Note: the PDK is modified. The flow below ran on IHP SG13G2 with a modified .lib file, in which the cells' delays, pin capacitances and power were randomly rescaled. The results are therefore not those of the original IHP SG13G2. The other PDK files (.lef, .gds, wire RC) are unchanged.

`config.mk`:
```
export PLATFORM = ihp-sg13g2
export DESIGN_NAME = logicnets_lut_layer_pipe
export DESIGN_NICKNAME = d
export VERILOG_FILES = /design/src/rtl/logicnets_pkg.sv /design/src/rtl/logicnets_lut_neuron.sv /design/src/rtl/logicnets_lut_layer_pipe.sv
export SDC_FILE = /design/constraint.sdc
export NUM_CORES = 1
export LEC_CHECK = 0
export BUFFER_PORTS_ARGS = -buffer_cell sg13g2_buf_2
export CORE_UTILIZATION = 50
export CTS_CLUSTER_SIZE = 4
export DETAILED_ROUTE_END_ITERATION = 7
export GPL_ROUTABILITY_DRIVEN = 0
export GPL_TIMING_DRIVEN = 1
export LIB_FILES = /design/modified/sg13g2_stdcell_typ_1p20V_25C.lib
export PLACE_DENSITY = 0.68
export SLEW_MARGIN = 20
export SYNTH_ARGS = -nofsm -noshare
export SYNTH_HDL_FRONTEND = slang
export SYNTH_SLANG_ARGS = --single-unit
export TNS_END_PERCENT = 100
```
`constraint.sdc`:
```
create_clock -name clk -period 1.4 [get_ports clk]
set_clock_uncertainty 0.2 [all_clocks]
set_input_delay 0.28 -clock clk [delete_from_list [all_inputs] [get_ports clk]]
set_output_delay 0.28 -clock clk [all_outputs]
set_load 0.005 [all_outputs]
```
`src/rtl/logicnets_pkg.sv`:
```
// ---------------------------------------------------------------------------
// logicnets_pkg
//   Shared definitions for the runtime-loadable LogicNets layer.
//   - state_e : load FSM states (IDLE serves lookups, LOAD streams table entries)
//   - clog2_f : constant-function ceil(log2(value)), minimum result 1 so that
//               derived counter widths are never zero.
// ---------------------------------------------------------------------------
package logicnets_pkg;

  typedef enum logic [0:0] {
    IDLE = 1'b0,
    LOAD = 1'b1
  } state_e;

  function automatic int clog2_f(input int value);
    int r;
    r = 0;
    while ((1 << r) < value) begin
      r = r + 1;
    end
    return (r < 1) ? 1 : r;
  endfunction

endpackage

```
`src/rtl/logicnets_lut_neuron.sv`:
```
// ---------------------------------------------------------------------------
// logicnets_lut_neuron
//   One truth-table neuron: a 2**FAN_IN x OUT_BITS table held in flops.
//   Writes land on the rising clock edge; the read is purely combinational so
//   the enclosing layer registers the lookup result itself.
// Ports
//   clk    in  1         rising-edge clock
//   rst_n  in  1         async active-low reset, clears every entry to 0
//   we     in  1         write enable
//   waddr  in  FAN_IN    entry to write
//   wdata  in  OUT_BITS  value to write
//   raddr  in  FAN_IN    entry to read (the neuron's input bits)
//   rdata  out OUT_BITS  table[raddr]
// ---------------------------------------------------------------------------
module logicnets_lut_neuron #(
  parameter int FAN_IN   = 6,
  parameter int OUT_BITS = 1
) (
  input  logic                clk,
  input  logic                rst_n,
  input  logic                we,
  input  logic [FAN_IN-1:0]   waddr,
  input  logic [OUT_BITS-1:0] wdata,
  input  logic [FAN_IN-1:0]   raddr,
  output logic [OUT_BITS-1:0] rdata
);

  localparam int DEPTH = 1 << FAN_IN;

  logic [OUT_BITS-1:0] tbl_q [DEPTH];
  logic [OUT_BITS-1:0] tbl_d [DEPTH];

  // One register per entry, each with its own address decode.
  for (genvar gi = 0; gi < DEPTH; gi++) begin : g_entry
    always_comb begin
      tbl_d[gi] = tbl_q[gi];
      if (we && (waddr == FAN_IN'(gi))) begin
        tbl_d[gi] = wdata;
      end
    end

    always_ff @(posedge clk or negedge rst_n) begin
      if (!rst_n) begin
        tbl_q[gi] <= '0;
      end else begin
        tbl_q[gi] <= tbl_d[gi];
      end
    end
  end

  assign rdata = tbl_q[raddr];

endmodule

```
`src/rtl/logicnets_lut_layer_pipe.sv`:
```
// ---------------------------------------------------------------------------
// logicnets_lut_layer_pipe
//   Pipelined LogicNets layer of NUM_NEURONS truth-table neurons whose tables
//   are streamed in at runtime. Lookups use valid/ready handshakes with a
//   single registered output stage (latency 1, one vector per cycle).
//
//   Tables are loaded as one bulk stream of ENTRIES words, neuron-major:
//   entry index = n*2**FAN_IN + addr. Lookups are blocked for the whole load
//   so no vector ever sees a half-written table.
//
// Ports
//   clk        in  1                     rising-edge clock
//   rst_n      in  1                     async active-low reset
//   s_valid    in  1                     input vector valid
//   s_ready    out 1                     layer accepts an input vector
//   s_data     in  NUM_NEURONS*FAN_IN    neuron n reads bits [n*FAN_IN +: FAN_IN]
//   m_valid    out 1                     output vector valid
//   m_ready    in  1                     downstream accepts the output
//   m_data     out NUM_NEURONS*OUT_BITS  neuron n drives bits [n*OUT_BITS +: OUT_BITS]
//   cfg_start  in  1                     request a bulk table load
//   cfg_valid  in  1                     cfg_data holds the next table entry
//   cfg_data   in  OUT_BITS              table entry value
//   cfg_busy   out 1                     load in progress
//   cfg_done   out 1                     one-cycle pulse after the final entry
//
// NUM_NEURONS must be a power of two so ENTRIES is too; the load counter then
// wraps back to zero on its own after the last entry.
// ---------------------------------------------------------------------------
module logicnets_lut_layer_pipe
  import logicnets_pkg::*;
#(
  parameter int NUM_NEURONS = 8,
  parameter int FAN_IN      = 6,
  parameter int OUT_BITS    = 1
) (
  input  logic                            clk,
  input  logic                            rst_n,
  input  logic                            s_valid,
  output logic                            s_ready,
  input  logic [NUM_NEURONS*FAN_IN-1:0]   s_data,
  output logic                            m_valid,
  input  logic                            m_ready,
  output logic [NUM_NEURONS*OUT_BITS-1:0] m_data,
  input  logic                            cfg_start,
  input  logic                            cfg_valid,
  input  logic [OUT_BITS-1:0]             cfg_data,
  output logic                            cfg_busy,
  output logic                            cfg_done
);

  localparam int DEPTH   = 1 << FAN_IN;
  localparam int ENTRIES = NUM_NEURONS * DEPTH;
  localparam int CNT_W   = clog2_f(ENTRIES);
  // Upper counter bits select the neuron; zero-width for a single neuron.
  localparam int SEL_W   = CNT_W - FAN_IN;
  localparam int OUT_W   = NUM_NEURONS * OUT_BITS;

  localparam logic [CNT_W-1:0] CNT_LAST = CNT_W'(ENTRIES - 1);

  // -------------------------------------------------------------------------
  // State
  // -------------------------------------------------------------------------
  state_e             state_q,    state_d;
  logic [CNT_W-1:0]   cnt_q,      cnt_d;
  logic               cfg_done_q, cfg_done_d;
  logic               m_valid_q,  m_valid_d;
  logic [OUT_W-1:0]   m_data_q,   m_data_d;

  logic               load_wr;
  logic               xfer;
  logic [NUM_NEURONS-1:0] neuron_sel;
  logic [OUT_W-1:0]   lut_rdata;

  // -------------------------------------------------------------------------
  // Handshake
  // -------------------------------------------------------------------------
  // Input is accepted only when idle and the output stage is free or being
  // emptied this same cycle.
  assign s_ready = (state_q == IDLE) && (!m_valid_q || m_ready);
  assign xfer    = s_valid && s_ready;
  assign load_wr = (state_q == LOAD) && cfg_valid;

  // -------------------------------------------------------------------------
  // Neuron array
  // -------------------------------------------------------------------------
  for (genvar gi = 0; gi < NUM_NEURONS; gi++) begin : g_neuron
    if (SEL_W == 0) begin : g_single
      assign neuron_sel[gi] = 1'b1;
    end else begin : g_multi
      assign neuron_sel[gi] = (cnt_q[CNT_W-1:FAN_IN] == SEL_W'(gi));
    end

    logicnets_lut_neuron #(
      .FAN_IN   (FAN_IN),
      .OUT_BITS (OUT_BITS)
    ) u_neuron (
      .clk   (clk),
      .rst_n (rst_n),
      .we    (load_wr && neuron_sel[gi]),
      .waddr (cnt_q[FAN_IN-1:0]),
      .wdata (cfg_data),
      .raddr (s_data[gi*FAN_IN +: FAN_IN]),
      .rdata (lut_rdata[gi*OUT_BITS +: OUT_BITS])
    );
  end

  // -------------------------------------------------------------------------
  // Next-state logic: load FSM, counter, output register
  // -------------------------------------------------------------------------
  always_comb begin
    state_d    = state_q;
    cnt_d      = cnt_q;
    cfg_done_d = 1'b0;
    m_valid_d  = m_valid_q;
    m_data_d   = m_data_q;

    case (state_q)
      IDLE: begin
        // A held output must drain first so the vector in flight was looked
        // up against one consistent set of tables.
        if (cfg_start && !m_valid_q) begin
          state_d = LOAD;
        end
      end
      LOAD: begin
        if (cfg_valid) begin
          // Power-of-two ENTRIES: the increment past CNT_LAST wraps to 0.
          cnt_d = cnt_q + CNT_W'(1);
          if (cnt_q == CNT_LAST) begin
            state_d    = IDLE;
            cfg_done_d = 1'b1;
          end
        end
      end
      default: begin
        state_d = IDLE;
      end
    endcase

    if (xfer) begin
      m_valid_d = 1'b1;
      m_data_d  = lut_rdata;
    end else if (m_ready) begin
      // m_data is left alone so the last result stays visible.
      m_valid_d = 1'b0;
    end
  end

  always_ff @(posedge clk or negedge rst_n) begin
    if (!rst_n) begin
      state_q    <= IDLE;
      cnt_q      <= '0;
      cfg_done_q <= 1'b0;
      m_valid_q  <= 1'b0;
      m_data_q   <= '0;
    end else begin
      state_q    <= state_d;
      cnt_q      <= cnt_d;
      cfg_done_q <= cfg_done_d;
      m_valid_q  <= m_valid_d;
      m_data_q   <= m_data_d;
    end
  end

  // -------------------------------------------------------------------------
  // Outputs
  // -------------------------------------------------------------------------
  assign m_valid  = m_valid_q;
  assign m_data   = m_data_q;
  assign cfg_busy = (state_q == LOAD);
  assign cfg_done = cfg_done_q;

endmodule

```
`ihp-sg13g2_excerpts/config.mk`:
```
# Excerpt of ihp-sg13g2/config.mk
# The design's config.mk overrides what is set with ?=.
export DONT_USE_CELLS += \
sg13g2_lgcp_1 \
sg13g2_sighold \
sg13g2_slgcp_1 \
sg13g2_dfrbp_2
export IO_PLACER_V ?= Metal2
export IO_PLACER_H ?= Metal3
export CORE_MARGIN ?= 17.5
export PLACE_DENSITY ?= 0.65
export MIN_ROUTING_LAYER    ?= Metal2
export MAX_ROUTING_LAYER    ?= Metal5
```
`ihp-sg13g2_excerpts/tech.lef`:
```
# Excerpt of ihp-sg13g2/lef/sg13g2_tech.lef
LAYER Metal2
  TYPE ROUTING ;
  DIRECTION VERTICAL ;
  PITCH 0.48 ;
  WIDTH 0.20 ;
END Metal2
LAYER Metal3
  TYPE ROUTING ;
  DIRECTION HORIZONTAL ;
  PITCH 0.42 ;
  WIDTH 0.20 ;
END Metal3
LAYER Metal4
  TYPE ROUTING ;
  DIRECTION VERTICAL ;
  PITCH 0.48 ;
  WIDTH 0.20 ;
END Metal4
LAYER Metal5
  TYPE ROUTING ;
  DIRECTION HORIZONTAL ;
  PITCH 0.42 ;
  WIDTH 0.20 ;
END Metal5
# Excerpt of ihp-sg13g2/lef/sg13g2_stdcell.lef
SITE CoreSite
  CLASS CORE ;
  SIZE 0.48 BY 3.78 ;
END CoreSite
```
`ihp-sg13g2_excerpts/setRC.tcl`:
```
# Excerpt of ihp-sg13g2/setRC.tcl
# kohm/um and pF/um, for estimates until the routed wires are extracted.
set_layer_rc -layer Metal2 -resistance 2.53519E-03 -capacitance 1.69121E-04
set_layer_rc -layer Metal3 -resistance 1.54329E-03 -capacitance 1.82832E-04
set_layer_rc -layer Metal4 -resistance 6.31424E-04 -capacitance 1.66454E-04
set_layer_rc -layer Metal5 -resistance 6.84051E-04 -capacitance 8.57431E-05
set_wire_rc -signal -resistance 2.07259E-03 -capacitance 1.73072E-04
set_wire_rc -clock -resistance 2.48603E-03 -capacitance 1.44812E-04
```
`ihp-sg13g2_excerpts/modified/cells.lib`:
```
/* modified .lib: these are not the original PDK's values */
/* An excerpt, not the whole library; the values are the modified ones that the flow read. It holds,
   for a selection of cell families, the type with the most instances after synthesis (run 1). It
   also covers part of the worst setup path after layout (run 1). Some of that path's arcs have
   their delay table, with only the index points near the path's slews and loads. Where several
   tables fit an arc's edges, the slowest sets its delay; tables that set no delay on this path are
   left out. The other tables are samples, cut to their first index points. Everything else is left
   out. */
/* /design/modified/sg13g2_stdcell_typ_1p20V_25C.lib (modified) */
library (sg13g2_stdcell_typ_1p20V_25C) {
  delay_model : table_lookup;
  capacitive_load_unit (1,pf);
  leakage_power_unit : "1pW";
  time_unit : "1ns";
  voltage_unit : "1V";
  input_threshold_pct_fall : 50;
  input_threshold_pct_rise : 50;
  nom_voltage : 1.2;
  output_threshold_pct_fall : 50;
  output_threshold_pct_rise : 50;
  slew_lower_threshold_pct_fall : 20;
  slew_lower_threshold_pct_rise : 20;
  slew_upper_threshold_pct_fall : 80;
  slew_upper_threshold_pct_rise : 80;
  power_lut_template (POWER_7x7ds1) {
    variable_1 : input_transition_time;
    variable_2 : total_output_net_capacitance;
  }
  lu_table_template (TIMING_DELAY_7x7ds1) {
    variable_1 : input_net_transition;
    variable_2 : total_output_net_capacitance;
  }
  power_lut_template (passive_POWER_7x1ds1) {
    variable_1 : input_transition_time;
  }
  cell (sg13g2_a21oi_1) {
    area : 9.072;
    cell_leakage_power : 215.217;
    pin (Y) {
      direction : "output";
      function : "!((A1*A2)+B1)";
      timing () {
        related_pin : "B1";
        timing_sense : negative_unate;
        timing_type : combinational;
        when : "(A1 * !A2)";
        cell_rise (TIMING_DELAY_7x7ds1) {
          index_1 ("0.0186, 0.0966, 0.174");
          index_2 ("0.001, 0.0234");
          values ( \
            "0.0380565, 0.152979", \
            "0.0614678, 0.183282", \
            "0.075734, 0.212182" \
          );
        }
      }
    }
    pin (A1) {
      direction : "input";
      capacitance : 0.00213988;
    }
    pin (A2) {
      direction : "input";
      capacitance : 0.00216514;
    }
    pin (B1) {
      direction : "input";
      capacitance : 0.00204359;
    }
  }
  cell (sg13g2_and2_1) {
    area : 9.072;
    cell_leakage_power : 217.424;
    pin (X) {
      direction : "output";
      function : "(A*B)";
      timing () {
        related_pin : "A";
        timing_sense : positive_unate;
        timing_type : combinational;
        cell_rise (TIMING_DELAY_7x7ds1) {
          index_1 ("0.0186, 0.0966, 0.174");
          index_2 ("0.001, 0.0234");
          values ( \
            "0.0609937, 0.124275", \
            "0.0906082, 0.154785", \
            "0.110042, 0.174979" \
          );
        }
      }
    }
    pin (A) {
      direction : "input";
      capacitance : 0.00236458;
    }
    pin (B) {
      direction : "input";
      capacitance : 0.00235859;
    }
  }
  cell (sg13g2_buf_1) {
    area : 7.2576;
    cell_leakage_power : 212.912;
    pin (X) {
      direction : "output";
      function : "A";
    }
    pin (A) {
      direction : "input";
      capacitance : 0.00167491;
    }
  }
  cell (sg13g2_buf_2) {
    area : 9.072;
    pin (X) {
      direction : "output";
      function : "A";
      timing () {
        related_pin : "A";
        timing_sense : positive_unate;
        timing_type : combinational;
        cell_rise (TIMING_DELAY_7x7ds1) {
          index_1 ("0.0186, 0.0966, 0.174");
          index_2 ("0.001, 0.0468, 0.078, 0.1296");
          values ( \
            "0.035323, 0.0795073, 0.107079, 0.152408", \
            "0.0589103, 0.103775, 0.131317, 0.176615", \
            "0.0741718, 0.11997, 0.147554, 0.192908" \
          );
        }
      }
    }
    pin (A) {
      direction : "input";
      capacitance : 0.00193825;
    }
  }
  cell (sg13g2_dfrbpq_1) {
    area : 48.9888;
    cell_leakage_power : 724.933;
    pin (Q) {
      direction : "output";
      function : "IQ";
      timing () {
        related_pin : "CLK";
        timing_sense : non_unate;
        timing_type : rising_edge;
        cell_rise (TIMING_DELAY_7x7ds1) {
          index_1 ("0.0186, 0.0966, 0.174");
          index_2 ("0.001, 0.0234");
          values ( \
            "0.0828454, 0.117425", \
            "0.102758, 0.137642", \
            "0.116363, 0.151182" \
          );
        }
      }
    }
    pin (CLK) {
      direction : "input";
      capacitance : 0.00199417;
      internal_power () {
        rise_power (passive_POWER_7x1ds1) {
          index_1 ("0.0186, 0.0966, 0.174");
          values ( \
            "0.0086165, 0.00831519, 0.00833578" \
          );
        }
      }
    }
    pin (D) {
      direction : "input";
      capacitance : 0.00102213;
    }
    pin (RESET_B) {
      direction : "input";
      capacitance : 0.0036624;
    }
    ff (IQ,IQN) {
      clear : "RESET_B'";
      clocked_on : "CLK";
      next_state : "D";
    }
  }
  cell (sg13g2_inv_1) {
    area : 5.4432;
    cell_leakage_power : 73.7137;
    pin (Y) {
      direction : "output";
      function : "!(A)";
      timing () {
        related_pin : "A";
        timing_sense : negative_unate;
        timing_type : combinational;
        cell_rise (TIMING_DELAY_7x7ds1) {
          index_1 ("0.0186, 0.0966, 0.174");
          index_2 ("0.001, 0.0234, 0.039");
          values ( \
            "0.0150122, 0.0619747, 0.09354", \
            "0.0290784, 0.0929867, 0.12581", \
            "0.0361053, 0.117552, 0.154203" \
          );
        }
      }
    }
    pin (A) {
      direction : "input";
      capacitance : 0.00289612;
    }
  }
  cell (sg13g2_mux2_1) {
    area : 18.144;
    cell_leakage_power : 411.386;
    pin (X) {
      direction : "output";
      function : "(!S*A0)+(S*A1)";
      timing () {
        related_pin : "A0";
        timing_sense : positive_unate;
        timing_type : combinational;
        cell_fall (TIMING_DELAY_7x7ds1) {
          index_1 ("0.0186, 0.0966");
          index_2 ("0.001, 0.0234");
          values ( \
            "0.0826076, 0.145874", \
            "0.109466, 0.173658" \
          );
        }
      }
      internal_power () {
        related_pin : "S";
        rise_power (POWER_7x7ds1) {
          index_1 ("0.0186, 0.0966");
          index_2 ("0.001, 0.0234, 0.039");
          values ( \
            "0.010166, 0.0105923, 0.0106231", \
            "0.0100637, 0.0104683, 0.0105337" \
          );
        }
      }
    }
    pin (A0) {
      direction : "input";
      capacitance : 0.00286397;
    }
    pin (A1) {
      direction : "input";
      capacitance : 0.00297115;
    }
    pin (S) {
      direction : "input";
      capacitance : 0.00520182;
    }
  }
  cell (sg13g2_nand2_1) {
    area : 7.2576;
    cell_leakage_power : 86.1203;
    pin (Y) {
      direction : "output";
      function : "!(A*B)";
      internal_power () {
        related_pin : "B";
        rise_power (POWER_7x7ds1) {
          index_1 ("0.0186, 0.0966");
          index_2 ("0.001, 0.0234");
          values ( \
            "0.00191815, 0.00206323", \
            "0.00176814, 0.00192937" \
          );
        }
      }
    }
    pin (A) {
      direction : "input";
      capacitance : 0.00277049;
    }
    pin (B) {
      direction : "input";
      capacitance : 0.002859;
    }
  }
  cell (sg13g2_nand4_1) {
    area : 10.8864;
    pin (Y) {
      direction : "output";
      function : "!(A*B*C*D)";
      timing () {
        related_pin : "D";
        timing_sense : negative_unate;
        timing_type : combinational;
        cell_rise (TIMING_DELAY_7x7ds1) {
          index_1 ("0.0186, 0.0966, 0.174");
          index_2 ("0.001, 0.0234");
          values ( \
            "0.0201643, 0.0590684", \
            "0.0398713, 0.0849346", \
            "0.0516581, 0.10644" \
          );
        }
      }
    }
    pin (A) {
      direction : "input";
      capacitance : 0.00275619;
    }
    pin (B) {
      direction : "input";
      capacitance : 0.00288993;
    }
    pin (C) {
      direction : "input";
      capacitance : 0.00290791;
    }
    pin (D) {
      direction : "input";
      capacitance : 0.00287937;
    }
  }
  cell (sg13g2_nor2_1) {
    area : 7.2576;
    cell_leakage_power : 145.945;
    pin (Y) {
      direction : "output";
      function : "!(A+B)";
      timing () {
        related_pin : "A";
        timing_sense : negative_unate;
        timing_type : combinational;
        cell_rise (TIMING_DELAY_7x7ds1) {
          index_1 ("0.0186, 0.0966, 0.174");
          index_2 ("0.001, 0.0234");
          values ( \
            "0.0335583, 0.138334", \
            "0.0524885, 0.163232", \
            "0.0627744, 0.184957" \
          );
        }
      }
    }
    pin (A) {
      direction : "input";
      capacitance : 0.00258458;
    }
    pin (B) {
      direction : "input";
      capacitance : 0.0024812;
    }
  }
  cell (sg13g2_o21ai_1) {
    area : 9.072;
    cell_leakage_power : 165.898;
    pin (Y) {
      direction : "output";
      function : "!((A1+A2)*B1)";
      timing () {
        related_pin : "A2";
        timing_sense : negative_unate;
        timing_type : combinational;
        cell_fall (TIMING_DELAY_7x7ds1) {
          index_1 ("0.0186, 0.0966, 0.174");
          index_2 ("0.001, 0.0234");
          values ( \
            "0.0235934, 0.0802038", \
            "0.0375394, 0.101245", \
            "0.0451628, 0.118591" \
          );
        }
      }
    }
    pin (A1) {
      direction : "input";
      capacitance : 0.00286582;
    }
    pin (A2) {
      direction : "input";
      capacitance : 0.00283951;
    }
    pin (B1) {
      direction : "input";
      capacitance : 0.00272819;
    }
  }
  cell (sg13g2_or2_1) {
    area : 9.072;
    cell_leakage_power : 166.598;
    pin (X) {
      direction : "output";
      function : "(A+B)";
      timing () {
        related_pin : "A";
        timing_sense : positive_unate;
        timing_type : combinational;
        cell_rise (TIMING_DELAY_7x7ds1) {
          index_1 ("0.0186, 0.0966");
          index_2 ("0.001, 0.0234, 0.039");
          values ( \
            "0.042275, 0.0917557, 0.124331", \
            "0.0701478, 0.120021, 0.152636" \
          );
        }
      }
    }
    pin (A) {
      direction : "input";
      capacitance : 0.00182687;
    }
    pin (B) {
      direction : "input";
      capacitance : 0.00169987;
    }
  }
  cell (sg13g2_xnor2_1) {
    area : 14.5152;
    cell_leakage_power : 264.883;
    pin (Y) {
      direction : "output";
      function : "!(A^B)";
      timing () {
        related_pin : "A";
        timing_sense : non_unate;
        timing_type : combinational;
        cell_rise (TIMING_DELAY_7x7ds1) {
          index_1 ("0.0186, 0.0966");
          index_2 ("0.001, 0.0234");
          values ( \
            "0.0500444, 0.171502", \
            "0.0753828, 0.201096" \
          );
        }
      }
    }
    pin (A) {
      direction : "input";
      capacitance : 0.00500339;
    }
    pin (B) {
      direction : "input";
      capacitance : 0.0045286;
    }
  }
}
```
The following results are with the modified .lib, not the original.
# [Yosys cells after proc, flatten, opt, wreduce, memory -nomap -nowiden]
# Cells that the tools add are included.
# Widths: inputs -> output; s select.
[op_classes] n_mul=0 eq_ne=71 bitwise_logic=9 order_cmp=8 div_mod_pow=0 mux=33 shift=0 n_reduce_logical=530 add_sub_neg=1
[op_table] cell="$logic_and 1x1->1" count=524
[op_table] cell="$eq 6x6->1 const B" count=32
[op_table] cell="$eq 6x5->1 const B" count=16
[op_table] cell="$ge 7x7->1 const B" count=8
[op_table] cell="$not 6->7" count=8
[op_table] cell="$bmux 1 s6" count=8
[op_table] cell="$eq 6x4->1 const B" count=8
[op_table] cell="$eq 6x3->1 const B" count=4
[op_table] cell="$mux 1" count=24
[op_table] cell="$eq 3x3->1 const B" count=4
[op_table] cell="$eq 6x2->1 const B" count=2
[op_table] cell="$add 9x1->9 const B" count=1
[op_table] cell="$eq 9x9->1 const B" count=1
[op_table] cell="$eq 3x2->1 const B" count=2
[op_table] cell="$eq 6x1->1 const B" count=1
[op_table] cell="$logic_not 6->1" count=1
[op_table] cell="$eq 3x1->1 const B" count=1
[op_table] cell="$logic_not 3->1" count=1
[op_table] cell="$pmux 1 s2" count=1
[op_table] cell="$reduce_and 2->1" count=1
[op_table] cell="$reduce_bool 2->1" count=1
[op_table] cell="$logic_not 1->1" count=1
[op_table] cell="$logic_or 1x1->1" count=1
[op_table] cell="$not 1->1" count=1
[word_totals] in_bits=55 reg_bits=532 latch_bits=0 memories=0 rom_bits=0 ram_bits=0

# [Depth between registers and ports, before layout]
# Gate-level depths: netlist (run 1).
[depth] word_depth=5 ltp_mapped=9 depth_no_buf=6

# [By module]
# A second synthesis (run 1) with hierarchy kept.
[unflattened] cells_unflattened=2282 hier_area_um2=50231.1
[by_module_without_submodules] module="logicnets_lut_neuron" area_each_um2=6078.2 instances=8 cells_per_inst=276 seq_area_each_um2=3135.3
[by_module_without_submodules] module="logicnets_lut_layer_pipe" area_each_um2=1605.7 instances=1 cells_per_inst=74 seq_area_each_um2=979.8

# [Least setup slack after synthesis (run 1)]
# Ideal clock, no wire load.
[synth_timing] path_type="input to register" from="input s_data[33]" to="register m_data_q[5], in the netlist m_data[5]" arrival_time_ns=0.896 stages=7 setup_slack_ns=0.242 setup_time_ns=0.062 n_path_buf=2 path_cell_list="buf_2 -> buf_4 -> mux4_1 -> mux4_1 -> mux2_1 -> nand3b_1 -> nand3_1"
[synth_via] elab_chain_len=4
[synth_rtl] element="start, declared" line="logicnets_lut_layer_pipe.sv:40" source="input logic [NUM_NEURONS*FAN_IN-1:0] s_data,"
[synth_rtl] element="$not 6->7 (implied by the code)" line="logicnets_lut_neuron.sv:51" source="assign rdata = tbl_q[raddr];"
[synth_rtl] element="$bmux 1 s6" line="logicnets_lut_neuron.sv:51"
[synth_rtl] element="$mux 1 (implied by the code) (2 in series)" line="logicnets_lut_neuron.sv:51"
[synth_rtl] element="end signal, assigned" line="logicnets_lut_layer_pipe.sv:161" source="m_data_q <= m_data_d;"
[synth_rtl] element="end, declared" line="logicnets_lut_layer_pipe.sv:67" source="logic [OUT_W-1:0] m_data_q, m_data_d;"
# No other way between the ends. The select of a mux whose other input is x is not followed.
# A chain may end at the register's enable or synchronous reset.

# [Final worst setup path (run 1)]
[layout_timing] from="input s_data[2]" to="register m_data_q[0], in the netlist m_data[0]"
# Same word-level chain as after synthesis.

# [Use of the excerpt's cells after synthesis (run 1)]
[synth_cell_usage] cell="mux2_1" count=556 total_area_um2=10088.1
[synth_cell_usage] cell="dfrbpq_1" count=532 total_area_um2=26062.0
[synth_cell_usage] cell="nand2_1" count=364 total_area_um2=2641.8
[synth_cell_usage] cell="nor2_1" count=283 total_area_um2=2053.9
[synth_cell_usage] cell="buf_1" count=103 total_area_um2=747.5
[synth_cell_usage] cell="buf_2" count=96 total_area_um2=870.9
[synth_cell_usage] cell="o21ai_1" count=25 total_area_um2=226.8
[synth_cell_usage] cell="nand4_1" count=21 total_area_um2=228.6
[synth_cell_usage] cell="inv_1" count=17 total_area_um2=92.5
[synth_cell_usage] cell="or2_1" count=12 total_area_um2=108.9
[synth_cell_usage] cell="a21oi_1" count=10 total_area_um2=90.7
[synth_cell_usage] cell="and2_1" count=10 total_area_um2=90.7
[synth_cell_usage] cell="xnor2_1" count=7 total_area_um2=101.6
[synth_cell_usage] cell="types not in the excerpt (25)" count=338 total_area_um2=7500.5
[synth_cell_usage] cell="all cells" count=2374 total_area_um2=50904.5

# [Slew, load and delay along the final worst setup path (run 1)]
# Loads are pin plus wire capacitance. Wire resistance can move a delay away from a plain table lookup.
[layout_path_start] path_type="input to register" input_arrival_ns=0.2800
[layout_arcs] cell="buf_2" pins="A -> X" edge_in_out="rise -> rise" wire_delay_in_ns=0.0001 input_slew_ns=0.0002 load_pF=0.0925 cell_delay_ns=0.1116 t_out_ns=0.3917
[layout_arcs] cell="buf_2" pins="A -> X" edge_in_out="rise -> rise" wire_delay_in_ns=0.0043 input_slew_ns=0.1226 load_pF=0.0378 cell_delay_ns=0.1001 t_out_ns=0.4961
[layout_arcs] cell="mux4_1" pins="S0 -> X" edge_in_out="rise -> fall" wire_delay_in_ns=0.0002 input_slew_ns=0.0551 load_pF=0.0059 cell_delay_ns=0.1964 t_out_ns=0.6927
[layout_arcs] cell="mux2_1" pins="A0 -> X" edge_in_out="fall -> fall" wire_delay_in_ns=0.0000 input_slew_ns=0.0390 load_pF=0.0064 cell_delay_ns=0.1048 t_out_ns=0.7976
[layout_arcs] cell="nand4_1" pins="D -> Y" edge_in_out="fall -> rise" wire_delay_in_ns=0.0001 input_slew_ns=0.0369 load_pF=0.0035 cell_delay_ns=0.0292 t_out_ns=0.8269
[layout_arcs] cell="dlygate4sd3_1" pins="A -> X" edge_in_out="rise -> rise" wire_delay_in_ns=0.0000 input_slew_ns=0.0246 load_pF=0.0073 cell_delay_ns=0.2330 t_out_ns=1.0600
[layout_arcs] cell="o21ai_1" pins="B1 -> Y" edge_in_out="rise -> fall" wire_delay_in_ns=0.0001 input_slew_ns=0.0312 load_pF=0.0055 cell_delay_ns=0.0322 t_out_ns=1.0923
[layout_arcs] cell="dlygate4sd3_1" pins="A -> X" edge_in_out="fall -> fall" wire_delay_in_ns=0.0000 input_slew_ns=0.0320 load_pF=0.0047 cell_delay_ns=0.2389 t_out_ns=1.3312
[layout_arcs] cell="a21oi_1" pins="B1 -> Y" edge_in_out="fall -> rise" wire_delay_in_ns=0.0000 input_slew_ns=0.0261 load_pF=0.0057 cell_delay_ns=0.0645 t_out_ns=1.3957
[layout_arcs] cell="o21ai_1" pins="A2 -> Y" edge_in_out="rise -> fall" wire_delay_in_ns=0.0001 input_slew_ns=0.0623 load_pF=0.0020 cell_delay_ns=0.0340 t_out_ns=1.4298
[layout_path_end] arrival_time_ns=1.4298 required_ns=1.3576 setup_slack_ns=-0.0722

The following results are with the modified .lib, not the original.
==> results.rst, run 1 <==
.. list-table::
   :header-rows: 1

   * - Metric
     - Value
   * - Total number of nets in the final design
     - 3193
   * - Initial antenna violation count
     - 0
   * - Number of fillers in the final layout
     - between 4000 and 5000
   * - Arrival @ worst endpoint
     - 1.43 ns
   * - Detailed-route wire length
     - 131000 um
   * - Clock group share of total power
     - ~47%
   * - Placed Cells
     - 2651
   * - Clock tree from TritonCTS
     - built
   * - Worst Path Max Fanout
     - 8
   * - Cell taking the most area after synthesis
     - sg13g2_dfrbpq_1
   * - Share of layout cells above drive strength 1
     - 10.6%
   * - Library cell contributing the largest single delay on the critical path
     - sg13g2_dlygate4sd3_1
   * - Number of H-tree branching levels
     - 5
   * - Total number of vias
     - 21600
   * - Maximum number of pins on one net before global-route repair
     - 17
   * - Post-DP HPWL
     - 91800 um
   * - Critical Path Start Type
     - input pin
   * - Worst hold path class
     - reg -> reg
   * - Share of the yosys chip area belonging to registers
     - about half
   * - Total of flip-flops plus latches after synthesis
     - 532
   * - Switching part of the total
     - 20.0%
   * - Number of placed I/O pins
     - between 60 and 70
   * - CP Cell Sequence
     - buf_2 -> buf_2 -> mux4_1 -> mux2_1 -> nand4_1 -> dlygate4sd3_1 -> o21ai_1 -> dlygate4sd3_1 -> a21oi_1 -> o21ai_1
   * - Routed length on Metal2
     - approximately 62000 um
   * - Count of nets left with antenna violations after detail routing
     - 0
   * - Core area
     - between 100000 and 150000 sq um
   * - Max Root-Sink Buffers
     - 4
   * - Post-synth design cell area
     - 50900 sq um
   * - Combinational fraction of design power
     - 9.9%
   * - Run status
     - complete, but fails checks
   * - Worst hold slack
     - -0.00409 ns
   * - Violations in the final reports
     - negative hold slack, max-fanout violations, negative setup slack
   * - First-pass GRT wire length
     - between 150000 and 200000 um
   * - Max transition margin
     - 81.2%
   * - Simple-gate share of the synthesized area
     - 12.6%
   * - Main combinational cell family by area after synthesis
     - multiplexers
   * - Power density over the cells
     - 615 nW/um^2
   * - Reg2reg setup slack
     - 0.10 ns
   * - Pins over their fanout limit
     - 1
   * - Leakage power
     - around 4900 nW
   * - Root buf cell
     - sg13g2_buf_16
   * - Well Taps
     - 0
   * - Min cycle time layout
     - 1.47 ns
   * - Vias per inst
     - 6.88
   * - Final number of max-transition violations
     - 0
   * - Remaining DRCs
     - 0
   * - Die extent in x
     - 354 um
   * - Clock edge transition at the registers on the reported setup and hold paths
     - 0.01 ns
   * - Number of port buffers
     - 66
   * - Post-Route Utilization
     - between 60% and 70%
   * - Sequential standard cell area
     - between 20000 and 30000 sq um
   * - Final standard cell count with taps included and fillers excluded
     - between 3000 and 4000
   * - Distinct cells, synth
     - 38
   * - Most frequent standard cell in the layout excluding fill and tap cells
     - sg13g2_mux2_1
   * - Final count of hold timing violations
     - 30
   * - Clk sink count
     - 532
   * - Starting utilization of the core area
     - between 50% and 60%
   * - Top metal layer carrying routed signals
     - Metal5
   * - Multi-input logic area
     - between 20000 and 25000 sq um
   * - Synth top area cells
     - sg13g2_dfrbpq_1, sg13g2_mux2_1, sg13g2_mux4_1
   * - DRT iter0 DRCs
     - 1407
   * - Row cnt
     - 84
   * - Worst-Skew Late Latency
     - around 0.22 ns
   * - Switching pwr
     - 8.05 mW
   * - Setup slack of the critical path after layout
     - -0.0722 ns
   * - Area fraction in compound gates after synthesis
     - less than 1%
   * - Transition at the pin with the smallest max-transition slack
     - 0.471 ns
   * - Drt first pass iters
     - 5
   * - Number of failing setup endpoints in the final timing report
     - 1
   * - Proportion of power drawn by flip-flops and latches
     - 43.1%
   * - Routed wirelength normalized by instance count
     - about 42 um
   * - Number of buffers inserted during clock tree synthesis
     - between 150 and 200
   * - Floorplan die area
     - 125000 sq um
   * - Post-synthesis area per instance
     - 21.4 sq um
   * - Resized Gates After CTS
     - 0
   * - Number of synthesis warnings
     - 1
   * - Residual overflow from global routing
     - 0
   * - Fraction of synthesized cell area taken by the top area cell type
     - 51.2%
   * - Synthesis-to-finish area growth
     - 28.6%
   * - Final antenna diode count
     - 0
   * - Fmax
     - roughly 0.68 GHz
   * - CP max stage delay
     - 0.24 ns
   * - Cell Int Power
     - 32.2 mW
   * - Worst endpoint required time
     - 1.36 ns
   * - Multiplexer share of the synthesized area
     - 28.6%
   * - Post-route setup TNS
     - -0.0722 ns
   * - Post-synthesis net count
     - 2429
   * - Kind of critical path
     - in -> reg
   * - Routed length on Metal3
     - 60600 um
   * - Cells after Synth
     - 2374
   * - Die height
     - roughly 350 um
   * - Gr usage total
     - 13.4%
   * - Maxcap violations
     - 0
   * - Highest ir drop seen on vdd
     - 10600 uV
   * - Ratio of final minimum period to clock period
     - 105%
   * - Commonest cells after routing, fill and taps aside
     - sg13g2_mux2_1, sg13g2_dfrbpq_1, sg13g2_buf_1
   * - Via count of the first global-routing pass
     - 22600
   * - Total length of routed Metal4 wires
     - 7170 um
   * - XOR/XNOR share of the synthesized area
     - 0.257%
   * - Worst Setup End Kind
     - flop
[path summary, 6_finish.rpt]
path                                                            start                                    endpoint  cells past startpoint
min in group asynchronous                                       rst_n  g_neuron[4].u_neuron.tbl_q[39]$_DFFE_PN0P_                      2
setup reg to reg                                 cnt_q[2]$_DFFE_PN0P_  g_neuron[4].u_neuron.tbl_q[28]$_DFFE_PN0P_                      6
max in group asynchronous                                       rst_n  g_neuron[3].u_neuron.tbl_q[42]$_DFFE_PN0P_                      6
hold / removal             g_neuron[3].u_neuron.tbl_q[36]$_DFFE_PN0P_  g_neuron[3].u_neuron.tbl_q[36]$_DFFE_PN0P_                      1
hold reg to reg            g_neuron[3].u_neuron.tbl_q[36]$_DFFE_PN0P_  g_neuron[3].u_neuron.tbl_q[36]$_DFFE_PN0P_                      1
setup / recovery                                            s_data[2]                       m_data[0]$_DFFE_PN0P_                     10
[critical path: cells and delay by family]
family / cells / cell delay [ns]
buffers and inverters: 4 / 0.68
muxes: 2 / 0.30
AOI/OAI and AO/OA: 3 / 0.12
and+or+nand+nor: 1 / 0.03
[power by group through the flow]
stage                     Combinational (mW)  Sequential (mW)  Clock [mW]
after floorplan                         2.46             17.3           0
after global placement                  3.37             17.4           0
after detailed placement                3.43             17.4           0
after CTS                               3.87             17.3        18.8
after global routing                    4.21             17.4        19.6
final                                   3.99             17.4        18.9
[logic make-up (layout without fill, tap and decap cells)]
| group | count (synthesis) | after routing |
|---|---|---|
| simple gates | 812 | 812 |
| mux | 674 | 674 |
| flops | 532 | 532 |
| buf+inv | 298 | 1065 |
| compound gates | 49 | 49 |
| xor+xnor | 9 | 9 |
[area by class of cell]
type / count / area share, %
Clock buffer: 187 / 13.0
Inverter: 19 / 0.164
Multi-Input combinational cell: 1544 / 33.0
Sequential cell: 532 / 39.8
Timing Repair Buffer: 859 / 14.1
[timing repair]
action,in CTS,in global routing
setup buffers,0,0
hold endpoints to repair,297,2
hold buffers,298,5
[per-stage QoR]
stage / total power, mW / instance area [sq um] / hold WS [ns] / setup slack, ns
after CTS: 40.0 / 65400 / 0.0000275 / 0.105
after floorplan: 19.7 / 50900 / -0.0468 / 0.242
after global routing: 41.2 / 65500 / 0.00225 / -0.0217
after detailed placement: 20.9 / 52000 / -0.0311 / 0.105
after global placement: 20.8 / 52000 / -0.0369 / 0.0879
final: 40.2 / 65500 / -0.00409 / -0.0722
[flip-flops by register name, indices dropped and copies added (netlist names)]
| register | flops |
|---|---|
| cfg_done | 1 |
| cfg_busy | 1 |
| m_valid | 1 |
| g_neuron.u_neuron.tbl_q | 512 |
| m_data | 8 |
| cnt_q | 9 |
[layer usage]
metal,track usage [%],vias up
Metal5,0.0760,-
Metal2,30.8,10500
Metal4,1.18,42
Metal1,-,10300
Metal3,22.4,817
[synth_stat cells]
cell	count
sg13g2_mux4_1	118
sg13g2_nand2b_2	3
sg13g2_nor2_2	8
sg13g2_and2_2	1
sg13g2_nand3_1	14
sg13g2_nor3_1	19
sg13g2_nor4_1	11
sg13g2_inv_2	2
sg13g2_and2_1	10
sg13g2_xor2_1	2
sg13g2_mux2_1	556
sg13g2_buf_16	4
sg13g2_buf_1	103
sg13g2_or2_1	12
sg13g2_nor4_2	1
sg13g2_nand2_1	364
sg13g2_nand2_2	5
sg13g2_nor3_2	2
sg13g2_buf_8	26
sg13g2_a21oi_1	10
sg13g2_buf_4	50
sg13g2_nor2_1	283
sg13g2_inv_1	17
sg13g2_nand4_1	21
sg13g2_a221oi_1	5
sg13g2_a21o_1	2
sg13g2_nor2b_1	18
sg13g2_dfrbpq_1	532
sg13g2_and3_1	4
sg13g2_nand2b_1	24
sg13g2_xnor2_1	7
sg13g2_o21ai_1	25
sg13g2_or4_1	3
sg13g2_or3_1	1
sg13g2_buf_2	96
sg13g2_nand3b_1	4
sg13g2_a22oi_1	7
sg13g2_and4_1	4
No activity file was read; power rests on OpenSTA's default activity.
==> run 2, diff against run 1 <==
==> constraint.sdc (replaced) <==
create_clock -name clk -period 1.7 [get_ports clk]
set_clock_uncertainty 0.2 [all_clocks]
set_input_delay 0.34 -clock clk [delete_from_list [all_inputs] [get_ports clk]]
set_output_delay 0.34 -clock clk [all_outputs]
set_load 0.005 [all_outputs]
The following results are with the modified .lib, not the original.
==> run 2 against run 1 <==
  * The run ends with negative hold slack, max-fanout violations unresolved
  * Core utilization shrank 0.85 points
  * Sequential power shrank 18%
  * Global-route usage is essentially flat
  * Final area shrank 1.3%
  * Hold slack gained 0.00070 ns
  * Register-to-register slack gained 0.19 ns
  * Count of clock-buffer cells in the layout is the same
  * Wire length shrank 0.51%
  * Critical path type is now reg -> reg
  * Largest power group unchanged
  * Highest routed layer unchanged
==> results.rst, run 2 (synthesis results as in run 1) <==
.. list-table::
   :header-rows: 1

   * - Metric
     - Value
   * - Run status
     - complete, but fails checks (unchanged)
   * - Violations in the final reports
     - negative hold slack, max-fanout violations (was negative hold slack, max-fanout violations, negative setup slack)
   * - Library cell contributing the largest single delay on the critical path
     - sg13g2_nor2_1 (was sg13g2_dlygate4sd3_1)
   * - Worst hold slack
     - -0.00339 ns (was -0.00409 ns)
   * - Ratio of final minimum period to clock period
     - 82.8%
   * - Final number of max-transition violations
     - 0 (unchanged)
   * - Final total power
     - 32.9 mW (was 40.2 mW)
   * - Post-route setup TNS
     - 0 ns (was -0.0722 ns)
   * - Detailed-route wire length
     - 130000 um (was 131000 um)
   * - Total length of routed Metal4 wires
     - 8100 um (was 7170 um)
   * - Total number of nets in the final design
     - 3103 (was 3193)
   * - Number of fillers in the final layout
     - 4451 (was 4345)
   * - Cts-stage hold buffer count
     - 282 (was 298)
   * - Clk sink count
     - 532 (unchanged)
   * - Max transition margin
     - 76.2% (was 81.2%)
   * - CP Cell Sequence
     - inv_2 -> nand4_1 -> nor2_1 -> buf_1 -> nand2_1 -> mux2_1 (was buf_2 -> buf_2 -> mux4_1 -> mux2_1 -> nand4_1 -> dlygate4sd3_1 -> o21ai_1 -> dlygate4sd3_1 -> a21oi_1 -> o21ai_1)
   * - Row cnt
     - 84 (unchanged)
   * - Remaining DRCs
     - 0 (unchanged)
   * - Placed Cells
     - 2582 (was 2651)
   * - Synthesis-to-finish area growth
     - 26.9% (was 28.6%)
   * - Vias per inst
     - 7.02 (was 6.88)
   * - Final count of hold timing violations
     - 17 (was 30)
   * - Total number of vias
     - 21400 (was 21600)
   * - Final standard cell count with taps included and fillers excluded
     - 3051 (was 3141)
   * - First-pass GRT wire length
     - 188000 um (was 189000 um)
   * - Via count of the first global-routing pass
     - 22500 (was 22600)
   * - Count of nets left with antenna violations after detail routing
     - 0 (unchanged)
   * - Highest ir drop seen on vdd
     - 7580 uV (was 10600 uV)
   * - Share of layout cells above drive strength 1
     - 10.6% (about the same)
   * - Clock group share of total power
     - 47.0% (was 46.9%)
   * - Worst-Skew Late Latency
     - 0.22 ns (about the same)
   * - Cell Int Power
     - 26.4 mW (was 32.2 mW)
   * - Routed wirelength normalized by instance count
     - 42.6 um (was 41.6 um)
   * - Pins over their fanout limit
     - 1 (unchanged)
   * - Routed length on Metal3
     - 58200 um (was 60600 um)
   * - Residual overflow from global routing
     - 0 (unchanged)
   * - Top delay family on crit path
     - simple AND/OR/NAND/NOR gates (was buffers and inverters)
   * - Number of placed I/O pins
     - 67 (unchanged)
   * - Number of failing setup endpoints in the final timing report
     - 0 (was 1)
   * - Combinational fraction of design power
     - 9.5% (was 9.9%)
   * - Gr usage total
     - 13.4% (about the same)
   * - Worst Path Max Fanout
     - 6 (was 8)
   * - Critical Path Start Type
     - flop (was input pin)
   * - Routed length on Metal2
     - 62300 um (was 62400 um)
   * - Post-Route Utilization
     - 63.8% (was 64.7%)
   * - Number of port buffers
     - 66 (unchanged)
   * - Flip-flop count of the largest register, all copies and words added
     - 512 (unchanged)
   * - Die extent in x
     - 354 um (unchanged)
   * - Buffers & Inverters on Critical Path
     - 2 (was 4)
   * - Post-DP HPWL
     - 91600 um (was 91800 um)
   * - Die height
     - 354 um (unchanged)
   * - Min cycle time layout
     - 1.41 ns
   * - Leakage power
     - 4900 nW (was 4850 nW)
   * - Proportion of power drawn by flip-flops and latches
     - 43.5% (was 43.1%)
   * - Well Taps
     - 0 (unchanged)
   * - Worst hold path class
     - reg -> reg (unchanged)
   * - Transition at the pin with the smallest max-transition slack
     - 0.596 ns (was 0.471 ns)
   * - Worst endpoint required time
     - 1.65 ns (was 1.36 ns)
   * - Post CTS Setup Buffer Count
     - 0 (unchanged)
   * - Power density over the cells
     - 510 nW/um^2 (was 615 nW/um^2)
   * - Number of H-tree branching levels
     - 5 (unchanged)
   * - Maxcap violations
     - 0 (unchanged)
   * - Initial antenna violation count
     - 0 (unchanged)
   * - Kind of critical path
     - reg -> reg (was in -> reg)
   * - Floorplan die area
     - 125000 sq um (unchanged)
   * - Fmax
     - 0.710 GHz
   * - Final antenna diode count
     - 0 (unchanged)
   * - Commonest cells after routing, fill and taps aside
     - sg13g2_mux2_1, sg13g2_dfrbpq_1, sg13g2_buf_1 (unchanged)
   * - Most frequent standard cell in the layout excluding fill and tap cells
     - sg13g2_mux2_1 (unchanged)
   * - Biggest register
     - g_neuron.u_neuron.tbl_q (unchanged)
   * - Starting utilization of the core area
     - 50.3% (unchanged)
   * - Resized Gates After CTS
     - 0 (unchanged)
   * - Root buf cell
     - sg13g2_buf_16 (unchanged)
   * - Switching pwr
     - 6.56 mW (was 8.05 mW)
   * - Unrepaired setup endpoints after global routing
     - false
   * - Maximum number of pins on one net before global-route repair
     - 17 (unchanged)
   * - Drt first pass iters
     - 8 (was 5)
   * - CP max stage delay
     - 0.48 ns (was 0.24 ns)
   * - Arrival @ worst endpoint
     - 1.36 ns (was 1.43 ns)
   * - Worst Setup End Kind
     - flop (unchanged)
   * - Reg2reg setup slack
     - 0.29 ns (was 0.10 ns)
   * - Clock tree from TritonCTS
     - built (unchanged)
   * - Max Root-Sink Buffers
     - 4 (unchanged)
   * - Switching part of the total
     - 19.9% (was 20.0%)
   * - DRT iter0 DRCs
     - 1503 (was 1407)
   * - Clock edge transition at the registers on the reported setup and hold paths
     - 0.01 ns (about the same)
   * - Number of buffers inserted during clock tree synthesis
     - 182 (unchanged)
   * - Core area
     - 101000 sq um (unchanged)
==> run 2: changes by cell type in the layout (fill, tap and decap cells not counted) <==
| cell | before | now |
|---|---|---|
| sg13g2_buf_1 | 433 | 372 |
| sg13g2_dlygate4sd3_1 | 303 | 282 |
| sg13g2_buf_2 | 123 | 115 |
==> run 2: routing by layer <==
metal / share of wire (%) / vias up / GRT usage (%)
Metal1: - / 10100 / -
Metal2: 48 / 10400 / 31.6
Metal3: 45 / 854 / 21.6
Metal4: 6.2 / 80 / 1.19
Metal5: 1.0 / - / 0.288
==> run 2: cell type report <==
| class | count | area, sq um | area share [%] |
|---|---|---|---|
| repair buffers | 769 | 8350 | 12.9 |
| flip-flops and latches | 532 | 26100 | 40.3 |
| multi-input cells | 1544 | 21600 | 33.4 |
| inverters | 19 | 107 | 0.166 |
| clock buffers | 187 | 8480 | 13.1 |
==> run 2: path summary, 6_finish.rpt <==
| path | startpoint | end | cells past startpoint |
|---|---|---|---|
| hold / removal | g_neuron[0].u_neuron.tbl_q[32]$_DFFE_PN0P_ | g_neuron[0].u_neuron.tbl_q[32]$_DFFE_PN0P_ | 1 |
| setup / recovery | cnt_q[2]$_DFFE_PN0P_ | g_neuron[4].u_neuron.tbl_q[28]$_DFFE_PN0P_ | 6 |
| setup reg to reg | cnt_q[2]$_DFFE_PN0P_ | g_neuron[4].u_neuron.tbl_q[28]$_DFFE_PN0P_ | 6 |
| hold reg to reg | g_neuron[0].u_neuron.tbl_q[32]$_DFFE_PN0P_ | g_neuron[0].u_neuron.tbl_q[32]$_DFFE_PN0P_ | 1 |
| min in group asynchronous | rst_n | g_neuron[4].u_neuron.tbl_q[14]$_DFFE_PN0P_ | 2 |
| max in group asynchronous | rst_n | g_neuron[7].u_neuron.tbl_q[2]$_DFFE_PN0P_ | 5 |
==> run 2: power by group through the flow <==
stage / combinational [mW] / sequential, mW / clock, mW
6_report: 3.11 / 14.3 / 15.5
5_1_grt: 3.30 / 14.4 / 16.1
4_1_cts: 3.04 / 14.3 / 15.4
3_5_place_dp: 2.79 / 14.4 / 0
3_3_place_gp: 2.75 / 14.4 / 0
2_1_floorplan: 2.03 / 14.2 / 0
==> run 2: stage by stage <==
stage | cell area [sq um] | worst slack (ns)
after global routing | 64600 | 0.250
final | 64600 | 0.292
after CTS | 64600 | 0.348
after floorplan | 50900 | 0.482
after detailed placement | 51500 | 0.278
after global placement | 51500 | 0.287
==> run 3, diff against run 2 <==
--- a/config.mk
+++ b/config.mk
@@ -12,7 +12,7 @@
 export GPL_ROUTABILITY_DRIVEN = 0
 export GPL_TIMING_DRIVEN = 1
 export LIB_FILES = /design/modified/sg13g2_stdcell_typ_1p20V_25C.lib
-export PLACE_DENSITY = 0.68
+export PLACE_DENSITY = 0.71
 export SLEW_MARGIN = 20
 export SYNTH_ARGS = -nofsm -noshare
 export SYNTH_HDL_FRONTEND = slang
==> constraint.sdc (replaced) <==
create_clock -name clk -period 1.2 [get_ports clk]
set_clock_uncertainty 0.2 [all_clocks]
set_input_delay 0.24 -clock clk [delete_from_list [all_inputs] [get_ports clk]]
set_output_delay 0.24 -clock clk [all_outputs]
set_load 0.005 [all_outputs]
The following results are with the modified .lib, not the original.
==> run 3 against run 2 <==
  * The flow finishes with violations (negative hold slack, max-fanout violations, negative setup slack)
  * Final area rose by 2.7%
  * Sequential share of layout area decreased by 1.1 points
  * Sequential power grew 41%
  * Register-to-register slack got worse by 0.27 ns
  * Via count up 3.6%
  * Setup slack got worse by 0.29 ns
  * Critical endpoint is now m_data[7]$_DFFE_PN0P_
  * Largest cell class unchanged
==> results.rst, run 3 (synthesis results as in run 1) <==
.. list-table::
   :header-rows: 1

   * - Metric
     - Value
   * - Drt first pass iters
     - 5 (was 8)
   * - Synthesis-to-finish area growth
     - 30.3% (was 26.9%)
   * - Number of port buffers
     - 66 (unchanged)
   * - Most frequent standard cell in the layout excluding fill and tap cells
     - sg13g2_mux2_1 (unchanged)
   * - Residual overflow from global routing
     - 0 (unchanged)
   * - Max transition margin
     - 89.7% (was 76.2%)
   * - Reg2reg setup slack
     - 0.02 ns (was 0.29 ns)
   * - Clk sink count
     - 532 (unchanged)
   * - Via count of the first global-routing pass
     - 22900 (was 22500)
   * - Starting utilization of the core area
     - 50.3% (unchanged)
   * - Total number of vias
     - 22200 (was 21400)
   * - Final total power
     - 47.1 mW (was 32.9 mW)
   * - Worst reg2reg path depth
     - 6 (unchanged)
   * - Clock edge transition at the registers on the reported setup and hold paths
     - 0.01 ns (about the same)
   * - Clock group share of total power
     - 46.9% (was 47.0%)
   * - Worst endpoint required time
     - 1.15 ns (was 1.65 ns)
   * - First-pass GRT wire length
     - 194000 um (was 188000 um)
   * - DRT iter0 DRCs
     - 1640 (was 1503)
   * - Total number of nets in the final design
     - 3264 (was 3103)
   * - Kind of critical path
     - in -> reg (was reg -> reg)
   * - Floorplan die area
     - 125000 sq um (unchanged)
   * - Cell Int Power
     - 37.6 mW (was 26.4 mW)
   * - Fmax
     - 0.832 GHz
   * - Placed Cells
     - 2699 (was 2582)
   * - Max Root-Sink Buffers
     - 4 (unchanged)
   * - Run status
     - complete, but fails checks (unchanged)
   * - Number of buffers inserted during clock tree synthesis
     - 182 (unchanged)
   * - Final count of hold timing violations
     - 12 (was 17)
   * - Clock tree from TritonCTS
     - built (unchanged)
   * - Vias per inst
     - 6.91 (was 7.02)
   * - Maxcap violations
     - 0 (unchanged)
   * - Core area
     - 101000 sq um (unchanged)
   * - Origin of the critical flop-to-flop path
     - cnt_q[0]$_DFFE_PN0P_ (was cnt_q[2]$_DFFE_PN0P_)
   * - Critical Path Start Type
     - input pin (was flop)
   * - Flip-flop count of the largest register, all copies and words added
     - 512 (unchanged)
   * - Setup slack of the critical path after layout
     - -0.00188 ns (was 0.292 ns)
   * - Highest ir drop seen on vdd
     - 16800 uV (was 7580 uV)
   * - Post-Place Worst Slack
     - -0.0389 ns (was 0.278 ns)
   * - Root buf cell
     - sg13g2_buf_16 (unchanged)
   * - Switching pwr
     - 9.51 mW (was 6.56 mW)
   * - Pins over their fanout limit
     - 1 (unchanged)
   * - Number of H-tree branching levels
     - 5 (unchanged)
   * - Gr usage total
     - 13.7% (was 13.4%)
   * - Post-DP HPWL
     - 91700 um (was 91600 um)
   * - Launching instance or port of the critical path
     - s_data[43] (was cnt_q[2]$_DFFE_PN0P_)
   * - Final number of max-transition violations
     - 0 (unchanged)
   * - Number of placed I/O pins
     - 67 (unchanged)
   * - Row cnt
     - 84 (unchanged)
   * - Proportion of power drawn by flip-flops and latches
     - 43.0% (was 43.5%)
   * - Worst Setup End Kind
     - flop (unchanged)
   * - Combinational fraction of design power
     - 10.2% (was 9.5%)
   * - Remaining DRCs
     - 0 (unchanged)
   * - Switching part of the total
     - 20.2% (was 19.9%)
   * - Routed wirelength normalized by instance count
     - 41.4 um (was 42.6 um)
   * - Worst Path Max Fanout
     - 5 (was 6)
   * - Count of nets left with antenna violations after detail routing
     - 0 (unchanged)
   * - Terminating pin of the worst hold path
     - g_neuron[4].u_neuron.tbl_q[34]$_DFFE_PN0P_ (was g_neuron[0].u_neuron.tbl_q[32]$_DFFE_PN0P_)
   * - Final antenna diode count
     - 0 (unchanged)
   * - Post CTS Setup Buffer Count
     - 0 (unchanged)
   * - Worst hold path cell count
     - 1 (unchanged)
   * - Biggest register
     - g_neuron.u_neuron.tbl_q (unchanged)
   * - Die height
     - 354 um (unchanged)
   * - Worst hold slack
     - -0.00501 ns (was -0.00339 ns)
   * - Number of failing setup endpoints in the final timing report
     - 1 (was 0)
   * - Die extent in x
     - 354 um (unchanged)
   * - Ratio of final minimum period to clock period
     - 100%
   * - Min cycle time layout
     - about 1.2 ns
   * - Arrival @ worst endpoint
     - 1.15 ns (was 1.36 ns)
   * - Worst hold path class
     - reg -> reg (unchanged)
   * - Final standard cell count with taps included and fillers excluded
     - 3212 (was 3051)
   * - Initial antenna violation count
     - 0 (unchanged)
   * - Reg2Reg Capture Point
     - g_neuron[6].u_neuron.tbl_q[47]$_DFFE_PN0P_ (was g_neuron[4].u_neuron.tbl_q[28]$_DFFE_PN0P_)
   * - Violations in the final reports
     - negative hold slack, max-fanout violations, negative setup slack (was negative hold slack, max-fanout violations)
   * - Transition at the pin with the smallest max-transition slack
     - 0.258 ns (was 0.596 ns)
   * - Share of layout cells above drive strength 1
     - 12.5% (was 10.6%)
   * - Detailed-route wire length
     - 133000 um (was 130000 um)
   * - HP Start
     - g_neuron[4].u_neuron.tbl_q[34]$_DFFE_PN0P_ (was g_neuron[0].u_neuron.tbl_q[32]$_DFFE_PN0P_)
   * - Power density over the cells
     - 710 nW/um^2 (was 510 nW/um^2)
   * - Worst-Skew Late Latency
     - 0.22 ns (about the same)
   * - Commonest cells after routing, fill and taps aside
     - sg13g2_mux2_1, sg13g2_dfrbpq_1, sg13g2_buf_1 (unchanged)
   * - Well Taps
     - 0 (unchanged)
   * - Leakage power
     - 4810 nW (was 4900 nW)
   * - Maximum number of pins on one net before global-route repair
     - 17 (unchanged)
   * - Non-Filler Cell Area, Final
     - 66300 sq um (was 64600 sq um)
   * - Post-placement cell area
     - 52500 sq um (was 51500 sq um)
   * - Number of fillers in the final layout
     - 4259 (was 4451)
## run 3: what timing repair did
action | in CTS | in global routing
resized for setup | 0 | 11
setup endpoints to repair | 0 | 13
endpoints found under the hold margin | 312 | 0
hold buffers | 326 | 0
## run 3: power groups by stage
stage,clock network (mW),registers (mW),logic [mW]
finish,22.1,20.2,4.79
global route,22.8,20.3,5.06
CTS,21.9,20.2,4.62
detailed placement,0,20.3,4.12
global placement,0,20.3,4.03
floorplan,0,20.1,2.88
## run 3: per-layer routing
layer   part of all wire (%)  routed length (um)  up-vias  global-route usage [%]
Metal5                  0.65                 871        -                   0.277
Metal4                   7.3                9750       36                    1.65
Metal3                    44               58400      962                    21.5
Metal2                    48               64000    10800                    32.7
Metal1                     -                   -    10400                       -
## run 3: worst max path at each step
stage                     depth (start not counted)  slack, ns                     to
after floorplan                                   7       0.08  m_data[5]$_DFFE_PN0P_
after global placement                            9      -0.02  m_data[3]$_DFFE_PN0P_
after detailed placement                          9      -0.04  m_data[3]$_DFFE_PN0P_
after CTS                                         7       0.01  m_data[5]$_DFFE_PN0P_
after global routing                              9      -0.01  m_data[7]$_DFFE_PN0P_
final                                             9     -0.002  m_data[7]$_DFFE_PN0P_
## run 3: worst max-delay path, stage by stage
cell and delay [ns]:
sg13g2_buf_4 0.06, sg13g2_buf_4 0.07, sg13g2_mux4_1 0.19, sg13g2_mux2_1 0.11, sg13g2_a22oi_1 0.10, sg13g2_nand3b_1 0.06, sg13g2_a21oi_1 0.05, sg13g2_dlygate4sd3_1 0.23
sg13g2_nor3_1 0.02
## run 3: layout make-up
type                       instances  area (sq um)  area share (%)
timing repair buffer             930         10100            15.2
multi-input combinational       1544         21600            32.6
inverter                          19           107           0.161
clock buffer                     187          8480            12.8
sequential                       532         26100            39.3
## run 3: metrics by stage
step | utilization [%] | setup TNS [ns]
3_3_place_gp | 51.9 | -0.0473
3_5_place_dp | 51.9 | -0.104
2_1_floorplan | - | 0
4_1_cts | 65.5 | 0
5_1_grt | 65.6 | -0.0104
6_report | 65.6 | -0.00188
